`src/rtl/cpu_pkg.sv`:
```
// rtl/cpu_pkg.sv - shared decode constants and multiplier FSM state type
// Imported by the EX-stage multiplier and its shift-add datapath.
package cpu_pkg;

   localparam logic [1:0] ALUOP_RTYPE  = 2'b10;
   localparam logic [6:0] FUNC7_MULDIV = 7'b0000001;

   localparam logic [2:0] FUNC3_MUL    = 3'b000;
   localparam logic [2:0] FUNC3_MULH   = 3'b001;
   localparam logic [2:0] FUNC3_MULHSU = 3'b010;
   localparam logic [2:0] FUNC3_MULHU  = 3'b011;

   typedef enum logic [1:0] {
      IDLE = 2'b00,
      BUSY = 2'b01,
      DONE = 2'b10
   } mul_state_t;

endpackage : cpu_pkg

```
`src/rtl/mul_shift_add_core.sv`:
```
// rtl/mul_shift_add_core.sv - unsigned shift-add multiplier datapath
// One partial product per step; prod_next_o is the accumulator value after the current step.
module mul_shift_add_core
   import cpu_pkg::*;
#(
   parameter int XLEN = 32
) (
   input  logic              clk_i,
   input  logic              rst_i,
   input  logic              start_i,
   input  logic              step_i,
   input  logic [XLEN-1:0]   mcand_i,
   input  logic [XLEN-1:0]   mplier_i,
   output logic              step_done_o,
   output logic [2*XLEN-1:0] prod_next_o
);

   localparam int CW = $clog2(XLEN);

   logic [2*XLEN-1:0] acc_q, acc_d;
   logic [2*XLEN-1:0] mcand_q, mcand_d;
   logic [XLEN-1:0]   mplier_q, mplier_d;
   logic [CW-1:0]     count_q, count_d;
   logic [2*XLEN-1:0] sum;

   always_comb begin
      acc_d    = acc_q;
      mcand_d  = mcand_q;
      mplier_d = mplier_q;
      count_d  = count_q;
      sum      = acc_q + (mplier_q[0] ? mcand_q : '0);
      if (start_i) begin
         acc_d    = '0;
         mcand_d  = {{XLEN{1'b0}}, mcand_i};
         mplier_d = mplier_i;
         count_d  = '0;
      end else if (step_i) begin
         acc_d    = sum;
         mcand_d  = mcand_q << 1;
         mplier_d = mplier_q >> 1;
         count_d  = count_q + 1'b1;
      end
   end

   // The last step's sum is handed straight out so the result can be captured on that same edge.
   assign step_done_o = step_i & (count_q == CW'(XLEN - 1));
   assign prod_next_o = sum;

   always_ff @(posedge clk_i or posedge rst_i) begin
      if (rst_i) begin
         acc_q    <= '0;
         mcand_q  <= '0;
         mplier_q <= '0;
         count_q  <= '0;
      end else begin
         acc_q    <= acc_d;
         mcand_q  <= mcand_d;
         mplier_q <= mplier_d;
         count_q  <= count_d;
      end
   end

endmodule : mul_shift_add_core

```
`src/rtl/ex_mul_unit.sv`:
```
// rtl/ex_mul_unit.sv - iterative RV32M multiplier in the EX stage
// Stalls the front end while the shift-add core runs, then pulses done_o with the registered result.
module ex_mul_unit
   import cpu_pkg::*;
#(
   parameter int         XLEN      = 32,
   parameter logic [1:0] MUL_ALUOP = ALUOP_RTYPE,
   parameter logic [6:0] MUL_FUNC7 = FUNC7_MULDIV
) (
   input  logic            clk_i,
   input  logic            rst_i,
   input  logic            valid_i,
   input  logic            flush_i,
   input  logic [1:0]      ALUOp_i,
   input  logic [6:0]      func7_i,
   input  logic [2:0]      func3_i,
   input  logic [XLEN-1:0] RS1data_i,
   input  logic [XLEN-1:0] RS2data_i,
   input  logic [4:0]      RegisterRd_i,
   output logic            stall_o,
   output logic            done_o,
   output logic [XLEN-1:0] result_o,
   output logic [4:0]      RegisterRd_o
);

   mul_state_t        state_q, state_d;
   logic              neg_q, neg_d;
   logic [2:0]        func3_q, func3_d;
   logic [4:0]        rd_q, rd_d;
   logic [XLEN-1:0]   result_q, result_d;
   logic [4:0]        rd_out_q, rd_out_d;

   logic              mul_req;
   logic              signed_a, signed_b, a_neg, b_neg;
   logic [XLEN-1:0]   abs_a, abs_b;
   logic              start, step, step_done;
   logic [2*XLEN-1:0] prod_next, prod_fixed;

   assign mul_req = valid_i & ~flush_i & (ALUOp_i == MUL_ALUOP) &
                    (func7_i == MUL_FUNC7) & ~func3_i[2];

   // MUL takes the unsigned path: the low half is identical for any signedness.
   assign signed_a = (func3_i == FUNC3_MULH) | (func3_i == FUNC3_MULHSU);
   assign signed_b = (func3_i == FUNC3_MULH);
   assign a_neg    = signed_a & RS1data_i[XLEN-1];
   assign b_neg    = signed_b & RS2data_i[XLEN-1];
   assign abs_a    = a_neg ? -RS1data_i : RS1data_i;
   assign abs_b    = b_neg ? -RS2data_i : RS2data_i;

   assign step       = (state_q == BUSY) & ~flush_i;
   assign prod_fixed = neg_q ? -prod_next : prod_next;

   mul_shift_add_core #(.XLEN(XLEN)) u_core (
      .clk_i      (clk_i),
      .rst_i      (rst_i),
      .start_i    (start),
      .step_i     (step),
      .mcand_i    (abs_a),
      .mplier_i   (abs_b),
      .step_done_o(step_done),
      .prod_next_o(prod_next)
   );

   always_comb begin
      state_d  = state_q;
      neg_d    = neg_q;
      func3_d  = func3_q;
      rd_d     = rd_q;
      result_d = result_q;
      rd_out_d = rd_out_q;
      start    = 1'b0;
      stall_o  = 1'b0;
      done_o   = 1'b0;
      unique case (state_q)
         IDLE: begin
            stall_o = mul_req;
            if (mul_req) begin
               start   = 1'b1;
               neg_d   = a_neg ^ b_neg;
               func3_d = func3_i;
               rd_d    = RegisterRd_i;
               state_d = BUSY;
            end
         end
         BUSY: begin
            stall_o = 1'b1;
            if (flush_i) begin
               state_d = IDLE;
            end else if (step_done) begin
               result_d = (func3_q == FUNC3_MUL) ? prod_fixed[XLEN-1:0]
                                                 : prod_fixed[2*XLEN-1:XLEN];
               rd_out_d = rd_q;
               state_d  = DONE;
            end
         end
         DONE: begin
            done_o  = ~flush_i;
            state_d = IDLE;
         end
         default: state_d = IDLE;
      endcase
      // Reset must release the front end immediately, even before the state flop settles.
      if (rst_i) stall_o = 1'b0;
   end

   assign result_o     = result_q;
   assign RegisterRd_o = rd_out_q;

   always_ff @(posedge clk_i or posedge rst_i) begin
      if (rst_i) begin
         state_q  <= IDLE;
         neg_q    <= 1'b0;
         func3_q  <= '0;
         rd_q     <= '0;
         result_q <= '0;
         rd_out_q <= '0;
      end else begin
         state_q  <= state_d;
         neg_q    <= neg_d;
         func3_q  <= func3_d;
         rd_q     <= rd_d;
         result_q <= result_d;
         rd_out_q <= rd_out_d;
      end
   end

endmodule : ex_mul_unit

```
`config.mk`:
```
export PLATFORM = asap7
export DESIGN_NAME = ex_mul_unit
export DESIGN_NICKNAME = d
export VERILOG_FILES = /design/src/rtl/cpu_pkg.sv /design/src/rtl/mul_shift_add_core.sv /design/src/rtl/ex_mul_unit.sv
export SDC_FILE = /design/constraint.sdc
export NUM_CORES = 1
export LEC_CHECK = 0
export BUFFER_PORTS_ARGS = -buffer_cell BUFx2_ASAP7_75t_R
export CORE_MARGIN = 0.5
export CORE_UTILIZATION = 40
export CORNER = BC
export DETAILED_ROUTE_END_ITERATION = 6
export GPL_TIMING_DRIVEN = 1
export PLACE_DENSITY = 0.66
export SLEW_MARGIN = 20
export SYNTH_ARGS = -nofsm -noshare
export SYNTH_HDL_FRONTEND = slang
export SYNTH_SLANG_ARGS = --single-unit
```
`constraint.sdc`:
```
# times in ps, capacitances in fF
create_clock -name clk_i -period 840 [get_ports clk_i]
set_clock_uncertainty 5 [all_clocks]
set_input_delay 84 -clock clk_i [delete_from_list [all_inputs] [get_ports clk_i]]
set_output_delay 84 -clock clk_i [all_outputs]
set_load 0.5 [all_outputs]
```
==> results.md, run 1 <==
- Root Driver: BUFx8
- RSZ-0062 raised after global routing: false
- Setup bufs post-CTS: 0
- Synthesis Warnings: 1
- FF-to-FF Start: u_core.mplier_q[0]
- Area delta synth->final: 4.27%
- Register area share after synthesis: 22.0%
- M2 Usage GRT: 30.5%
- Final Hold Fails: 0
- Final setup viols: 0
- Post-Syn Instances: 2911
- Port bufs: 123
- Critical hold path startpoint: RegisterRd_i[1]
- Final period util: 80.4%
- Detailed placement HPWL: 7530 um
- Largest net degree at the start of global routing: 97
- Busiest metal layer after global routing: M2
- Crit path DAT: 720 ps
- CTS resizes: 0
- CP Data Required Time: 885 ps
- Worst Setup End Kind: flip-flop
- Fmax: 1.48 GHz
- TritonCTS buffer count: 14
- Post-synth ARST share: 100%
- First-pass GRT wire length: 14300 um
- Synth Flop Type: DFFASRHQNx1
- Relative slew slack: 12.0%
- Final TNS setup: 0 ps
- Filler cell count in the final layout: 4794
- Drt pass-1 iters: 6
- Most frequent cells in the layout: AO21x1 (250), DFFASRHQNx1 (213), TIEHIx1 (213)
- H-Tree Depth: 1
- Number of max-cap violations: 0
- Fin crit period: 675 ps
- Number of cell rows: 111
- Synthesized area per cell: 0.126 sq um
- Die area: 978 sq um
- Worst Reg-to-Reg Cells: 14
- Static Leakage: 246 nW
- M4 Usage GRT: 3.00%
- Initial Util: 40.5%
- Dpl cells: 3302
- CTS tree: built
- Status: finished clean
- GRT Overall Usage: 11.6%
- Clock-pin slew on the worst setup and hold paths: 12 ps
- Final ANT Viol Nets: 0
- Slew @ Worst Pin: 281 ps
- Clk buf depth: 3
- I/O pin total: 124
- Die height: 31.3 um
- Startpoint Class: flip-flop
- Area share of the largest cell type after synthesis: 22.0%
- Yosys cell types: 50
- Syn Std Cell Area: 366 sq um
- Vias in the first global route: 24500
- Hold buffer count at CTS: 0
- Worst hold path class: in -> reg
- DRC: 0
- Worst-skew pair later-pin latency: 69 ps
- Setup ws final: 165 ps
- GP Congestion: 0.642
- Die Wd: 31.3 um
- #FFs+latches synth: 213
- Share of layout cells above drive strength 1: 32.0%
- WHS Path Cells: 2
- Grt total ovfl: 0
- Peak supply drop: 1420 uV
- Nets: 3126
- Hold path endpoint: rd_q[1]
- Setup WS pre-CTS: 234 ps
- N_diodes: 0
- Via count: 29600
- DR iter-0 viols: 806
- Reg2reg end: result_o[30]
- Finished Layout Cells: 3325
- Vias/cell: 8.91
- PwrDens: 2130 mW/mm^2
- GRT M3 Usage: 22.0%
- Most common cell after layout, fill and taps aside: AO21x1
- Clk sinks: 213
- Slew Limit Fails: 0
- Crit Path Class: reg -> reg
- FF-to-FF setup slack: 165 ps
- WL final: 9730 um
- Synth top area cells: DFFASRHQNx1 (22%), XNOR2x2 (8.2%), AO21x1 (6.0%)
- Wirelength per Cell: 2.93 um
- Core Box Area: 905 sq um
- Post-synth top area cell: DFFASRHQNx1
- CP Max Fanout: 92
==> Yosys cell counts, types with 19 or more instances <==
cell,n
AO21x1,250
NOR2x1,118
BUFx2,218
AND2x2,79
AND3x1,126
NAND3x1,47
AO32x1,20
OAI21x1,87
XOR2x2,62
OA211x2,74
AO31x2,27
AOI211x1,19
AND5x1,24
XNOR2x2,188
NAND2x1,148
AND4x1,61
AOI22x1,26
INVx1,202
AO22x1,30
AOI221x1,19
OA33x2,24
OR4x1,105
OR3x1,163
AOI21x1,73
DFFASRHQNx1,213
OR2x2,102
OR5x1,48
AO221x1,29
MAJx2,22
OAI22x1,39
OA21x2,167
==> kinds of logic after synthesis <==
group | synth area share (%)
AOI/OAI and AO/OA | 30.9
xor gates and xnor gates | 10.9
adders and majority gates | 0.844
buffers and inverters | 7.37
DFF | 22.0
other | 0.0119
and+or+nand+nor | 27.9
==> sequential cells by signal, summed over array words and instances, names as in the netlist <==
register / cells
result_o: 32
rd_q: 5
func3_q: 3
neg_q: 1
u_core.mplier_q: 32
u_core.mcand_q: 64
u_core.count_q: 5
u_core.acc_q: 64
RegisterRd_o: 5
state_q: 2
==> power by group <==
group          switching [W]  total [W]  internal (W)
clock network       0.000146   0.000328      0.000182
registers          0.0000238   0.000315      0.000291
logic              0.0000874   0.000173     0.0000850
total               0.000258   0.000815      0.000558
==> how the worst max path moves through the flow <==
| stage | startpoint | to | slack, ps | depth (start not counted) |
|---|---|---|---|---|
| finish | u_core.mplier_q[0] | result_o[30] | 165 | 14 |
| detailed placement | u_core.mplier_q[0] | result_o[30] | 234 | 14 |
| floorplan | rst_i | stall_o | 104 | 2 |
| global route | u_core.mplier_q[0] | result_o[18] | 173 | 14 |
| CTS | u_core.mplier_q[0] | result_o[18] | 225 | 17 |
| global placement | u_core.mplier_q[0] | result_o[18] | 237 | 14 |
==> through the flow <==
stage,area [sq um],power [W],util [%],hold WS [ps]
detailed placement,376,0.000492,41.6,35.7
floorplan,376,0.000468,-,32.3
CTS,382,0.000817,42.2,21.9
global placement,376,0.000491,41.6,34.1
global route,382,0.000837,42.2,22.9
finish,382,0.000815,42.2,26.9
==> per-layer routing <==
metal	wire [um]	vias up	part of all wire, %
M1	-	10700	-
M2	3870	16800	40
M3	4490	2031	46
M4	1250	92	13
M5	125	2	1.3
M6	0	0	0
M7	0	-	0
==> worst max-delay path: stages (launching register included) <==
cell and delay, ps:
DFFASRHQNx1 45, BUFx6f 27, INVx2 109, AND4x1 49
AOI221x1 27, OR4x1 47, OR5x1 39, AO21x1 18
OA211x2 24, NAND3x1 20, AND4x1 47, AND3x1 35
AND4x1 30, AO211x2 22, OA211x2 20
==> final cells by class <==
type / instances / area, sq um / share of cell area [%]
Tap cell: 278 / 8.11 / 2.12
Clock buffer: 22 / 5.51 / 1.44
Timing Repair Buffer: 139 / 10.5 / 2.76
Sequential cell: 213 / 80.7 / 21.1
Tie cell: 213 / 9.32 / 2.44
Clock inverter: 1 / 0.0729 / 0.0191
Inverter: 203 / 8.92 / 2.34
Multi-Input combinational cell: 2256 / 259 / 67.7
Note: power is estimated with default switching activity, not from simulation.
==> run 2, diff against run 1 <==
ABC_AREA = 1   (was unset)
PLACE_DENSITY = 0.68   (was 0.66)
clock period = 558 ps   (was 840 ps; I/O delays follow)
==> results.md, run 2 <==
- Post-synth top area cell: DFFASRHQNx1
- Post-Syn Instances: 2797
- First-pass GRT wire length: 12200 um
- Peak supply drop: 2040 uV
- Count leader, synth: INVx1
- Final Hold Fails: 1
- Yosys cell types: 46
- Setup bufs post-CTS: 0
- Via count: 24600
- Slew Limit Fails: 0
- Share of layout cells above drive strength 1: 18.9%
- Status: finished with violations
- CTS tree: built
- Post-synth ARST share: 100%
- Final TNS setup: 0 ps
- Slowest CP cell: DFFASRHQNx1
- Most used cell, CP: NAND2x1
- Detailed placement HPWL: 6660 um
- Synth top area cells: DFFASRHQNx1 (24%), NOR2x1 (11%), NAND2x1 (9.8%)
- Vias in the first global route: 21500
- Number of max-cap violations: 0
- Wirelength per Cell: 2.42 um
- Crit path DAT: 573 ps
- Register area share after synthesis: 24.3%
- Grt total ovfl: 0
- Number of cell rows: 106
- Syn Std Cell Area: 332 sq um
- Die area: 888 sq um
- Vias/cell: 7.32
- Fin Hold WS: -0.444 ps
- Worst Setup End Kind: flip-flop
- RSZ-0062 raised after global routing: false
- N_diodes: 0
- Synthesized area per cell: 0.119 sq um
- #FFs+latches synth: 213
- Most common cell after layout, fill and taps aside: INVx1
- Die Wd: 29.8 um
- Fmax: 1.90 GHz
- Root Driver: BUFx8
- WL final: 8140 um
- TritonCTS buffer count: 14
- CP Max Fanout: 30
- Clk buf depth: 3
- Clk sinks: 213
- Startpoint Class: flip-flop
- Final period util: 94.2%
- GRT Overall Usage: 10.9%
- PwrDens: 2720 mW/mm^2
- Slew @ Worst Pin: 277 ps
- Worst Path Buf+Inv: 2
- DR iter-0 viols: 399
- Area delta synth->final: 8.17%
- Largest net degree at the start of global routing: 131
- Initial Util: 40.3%
- Util after Layout: 43.6%
- Synth Flop Type: DFFASRHQNx1
- Worst hold path class: in -> async
- Post-synth top cells: INVx1 (436), NOR2x1 (401), NAND2x1 (371), DFFASRHQNx1 (213), OAI21x1 (211)
- Static Leakage: 220 nW
- Register area: 80.7 sq um
- Fin crit period: 526 ps
- Crit Path Class: reg -> reg
- Port bufs: 123
- CP Cell Sequence: BUFx3 -> NOR2x1 -> NAND2x1 -> INVx1 -> NOR2x1 -> NAND2x1 -> NOR2x1 -> NAND2x1 -> NOR2x1 -> AND2x2 -> OAI21x1 -> NAND2x1 -> XOR2x2 -> NOR2x1 -> NAND2x1 -> NOR2x1 -> NAND2x1 -> OAI21x1 -> XOR2x2 -> NAND2x1 -> AOI21x1
- Area share of the largest cell type after synthesis: 24.3%
- Top Registers: u_core.acc_q x64, u_core.mcand_q x64
- Relative slew slack: 13.3%
- Final setup viols: 0
- Failing checks: negative hold slack
- DRC: 0
- Kind of cell adding the most delay to the critical path: simple AND/OR/NAND/NOR gates
- Worst-skew pair later-pin latency: 70 ps
- I/O pin total: 124
- Filler cell count in the final layout: 4311
- H-Tree Depth: 1
- Die height: 29.8 um
- Drt pass-1 iters: 4
- Final ANT Viol Nets: 0
- Multi-input logic area: 223 sq um
- Crit-path max cell delay: 59 ps
- GP Congestion: 0.615
- Synthesis Warnings: 1
- CP Data Required Time: 605 ps
- Core Box Area: 822 sq um
- Nets: 3180
- Most frequent cells in the layout: INVx1 (435), NOR2x1 (400), NAND2x1 (371)
- Clock-pin slew on the worst setup and hold paths: 15 ps
- CTS resizes: 0
run 2: changes by cell type after synthesis, sizes merged, moves of 81 or more:
cell,change
AO21,-81
XOR2,+134
OA21,-117
OR4,-85
NAND2,+237
XNOR2,-174
NOR2,+326
INV,+255
BUF,-156
OAI21,+124
OR2,-97
OR3,-161
AOI21,+127
run 2: area by class of cell:
type	instances	area share (%)
well taps	266	2.16
tie cells	213	2.60
flip-flops and latches	213	22.5
clock buffers	18	1.30
multi-input cells	2043	62.3
clock inverters	4	0.252
repair buffers	151	3.19
inverters	458	5.72
run 2: timing repair:
item                       CTS  global route
hold buffers                11             0
hold endpoints to repair    15             0
setup endpoints to repair    0             0
run 2: report_power, final:
part / internal, W / switching [W] / total [W] / leakage, nW
Clock: 0.000241 / 0.000230 / 0.000472 / 5.04
Sequential: 0.000361 / 0.00000515 / 0.000367 / 22.7
Combinational: 0.0000581 / 0.0000779 / 0.000136 / 192
Total: 0.000661 / 0.000313 / 0.000974 / 220
run 2: worst min-delay path, cell delays in order:
cell	delay (ps)
BUFx2	10
BUFx2	14
INVx4	17
run 2: path summary, 6_finish.rpt:
kind / slack, ps / from / depth (start not counted) / to
worst max-delay path: 32 / u_core.mplier_q[0] / 21 / result_o[23]
worst min-delay path: -0.4 / rst_i / 3 / u_core.mcand_q[6]
worst max register to register: 32 / u_core.mplier_q[0] / 21 / result_o[23]
worst min register to register: 34 / result_o[18] / 1 / result_o[18]
max in group asynchronous: 368 / rst_i / 4 / u_core.mcand_q[56]
min in group clk_i: 4 / RS2data_i[0] / 2 / u_core.mplier_q[0]
run 2: per-layer routing:
layer	vias to the layer above	track usage, %	routed length, um
M1	9385	-	-
M2	13800	28.2	3340
M3	1370	21.6	3880
M4	97	2.19	786
M5	0	1.23	128
M6	0	0	0
M7	-	0	0
run 2: kinds of logic (layout without fill, tap and decap cells):
| logic type | count (synthesis) | in the layout | synth area share [%] |
|---|---|---|---|
| other cells | 1 | 213 | 0.0132 |
| buf+inv | 540 | 631 | 8.30 |
| fa+ha+maj | 1 | 1 | 0.0615 |
| xor+xnor | 210 | 210 | 10.2 |
| flops | 213 | 213 | 24.3 |
| simple gates | 1040 | 1040 | 30.1 |
| compound gates | 792 | 792 | 27.0 |
run 2: metrics by stage:
stage	hold slack, ps	std cells	cell area (sq um)	total power [W]	setup slack, ps
finish	-0.444	3366	359	0.000974	32.1
global route	1.81	3366	359	0.00100	8.72
CTS	0.263	3366	359	0.000980	43.6
detailed placement	34.3	3333	352	0.000510	50.0
global placement	34.3	3333	352	0.000509	53.3
floorplan	31.8	3009	341	0.000482	96.4
==> run 3, diff against run 2 <==
ABC_AREA = unset   (was 1)
CORE_ASPECT_RATIO = 1.5   (was unset)
==> results.md, run 3 (synthesis gave the netlist of run 1 again) <==
- Number of cell rows: 137
- Nets: 3243
- Final instance area: 394 sq um
- Peak supply drop: 2200 uV
- First-pass GRT wire length: 14800 um
- Vias/cell: 8.66
- TritonCTS buffer count: 14
- Final period util: 97.3%
- CP Data Required Time: 616 ps
- Setup bufs post-CTS: 0
- Switching Share: 33.8%
- Detailed placement HPWL: 8090 um
- Worst-skew pair later-pin latency: 70 ps
- Die height: 38.1 um
- H-Tree Depth: 1
- PwrDens: 3080 mW/mm^2
- Fin crit period: 543 ps
- Clk buf depth: 3
- Most used cell, CP: AND4x1
- Most frequent cells in the layout: AO21x1 (249), DFFASRHQNx1 (213), TIEHIx1 (213)
- N_diodes: 0
- Slowest CP cell: DFFASRHQNx1
- Die Wd: 25.7 um
- Die area: 979 sq um
- Status: finished clean
- GP Congestion: 0.639
- Final setup viols: 0
- M4 Usage GRT: 1.06%
- Final Hold Fails: 0
- Fmax: 1.84 GHz
- Share of layout cells above drive strength 1: 34.7%
- Final ANT Viol Nets: 0
- CP Max Fanout: 34
- Crit path DAT: 601 ps
- Setup WS pre-CTS: 27.8 ps
- Port bufs: 123
- Comb power frac: 22.0%
- M2 Usage GRT: 22.5%
- Filler cell count in the final layout: 4759
- Seq pwr share: 38.9%
- I/O pin total: 124
- Setup ws final: 14.9 ps
- Placed inst area: 387 sq um
- Largest net degree at the start of global routing: 114
- GRT Overall Usage: 12.0%
- Hold buffer count at CTS: 11
- Int Power: 0.000803 W
- Root Driver: BUFx8
- Crit-path max cell delay: 47 ps
- CTS resizes: 0
- Vias in the first global route: 26100
- Clock-pin slew on the worst setup and hold paths: 19 ps
- GRT M3 Usage: 29.0%
- DR iter-0 viols: 653
- Busiest metal layer after global routing: M3
- Crit Path Class: reg -> reg
- DRC: 0
- Slew Limit Fails: 0
- Clk sinks: 213
- WL final: 10100 um
- Grt total ovfl: 0
- Area delta synth->final: 7.58%
- Static Leakage: 262 nW
- Core Box Area: 911 sq um
- RSZ-0062 raised after global routing: false
- Initial Util: 40.2%
- Via count: 29800
- Wirelength per Cell: 2.95 um
- Switching power: 0.000411 W
- Clock power frac: 39.1%
- Relative slew slack: 30.0%
- Number of max-cap violations: 0
- Most common cell after layout, fill and taps aside: AO21x1
- Startpoint Class: flip-flop
- Top Registers: u_core.acc_q x64, u_core.mcand_q x64
- CTS tree: built
- Drt pass-1 iters: 6
- Worst Setup End Kind: flip-flop
- Worst hold path class: in -> async
- Slew @ Worst Pin: 224 ps
- CP Cell Sequence: BUFx6f -> INVx2 -> BUFx3 -> AND4x1 -> AOI221x1 -> AO221x1 -> NOR3x1 -> OA31x2 -> AOI221x1 -> XOR2x2 -> AND4x1 -> AND4x1 -> AO31x2 -> XNOR2x2 -> AO222x2
run 3: layout make-up:
type | count | area, sq um | share of cell area [%]
multi-input combinational | 2256 | 260 | 65.9
sequential | 213 | 80.7 | 20.5
timing repair buffer | 256 | 21.7 | 5.51
tie | 213 | 9.32 | 2.36
inverter | 203 | 8.94 | 2.27
tap | 274 | 7.99 | 2.03
clock buffer | 17 | 4.43 | 1.12
clock inverter | 6 | 1.15 | 0.292
run 3: worst paths after layout:
check                              startpoint          endpoint  slack (ps)  depth (start not counted)
min reg2reg                      result_o[12]      result_o[12]          38                          1
max in group asynchronous               rst_i  u_core.acc_q[26]         387                          4
min                                     rst_i   RegisterRd_o[0]           2                          3
max                        u_core.mplier_q[0]      result_o[24]          15                         15
max reg2reg                u_core.mplier_q[0]      result_o[24]          15                         15
min in group clk_i            RegisterRd_i[2]           rd_q[2]           5                          3
run 3: critical path, delay by kind of cell, from the launching register on:
family / cells / cell delay (ps)
simple gates: 4 / 108
xor+xnor: 2 / 63
flops: 1 / 47
compound gates: 6 / 183
buf+inv: 3 / 89
run 3: power by group through the flow:
stage	logic, W	registers, W	clock network [W]
after floorplan	0.000241	0.000461	0
after global placement	0.000262	0.000483	0
after detailed placement	0.000263	0.000483	0
after CTS	0.000266	0.000473	0.000479
after global routing	0.000279	0.000474	0.000493
final	0.000267	0.000472	0.000475
run 3: per-stage QoR:
stage | total power, W | utilization [%] | cells | hold WS (ps) | TNS (ps)
floorplan | 0.000702 | - | 3123 | 32.3 | -28.0
global placement | 0.000745 | 42.5 | 3402 | 36.2 | 0
detailed placement | 0.000746 | 42.5 | 3402 | 37.1 | 0
CTS | 0.00122 | 43.2 | 3436 | 1.13 | 0
global route | 0.00125 | 43.3 | 3438 | 1.01 | 0
finish | 0.00121 | 43.3 | 3438 | 1.51 | 0
run 3: metal layers:
layer  share of wire [%]  vias up  wire, um
M1                     -    10900         -
M2                    30    16800      3080
M3                    57     1688      5750
M4                   6.6      287       666
M5                   6.1        8       620
M6                 0.039        4         4
M7                  0.17        -        17
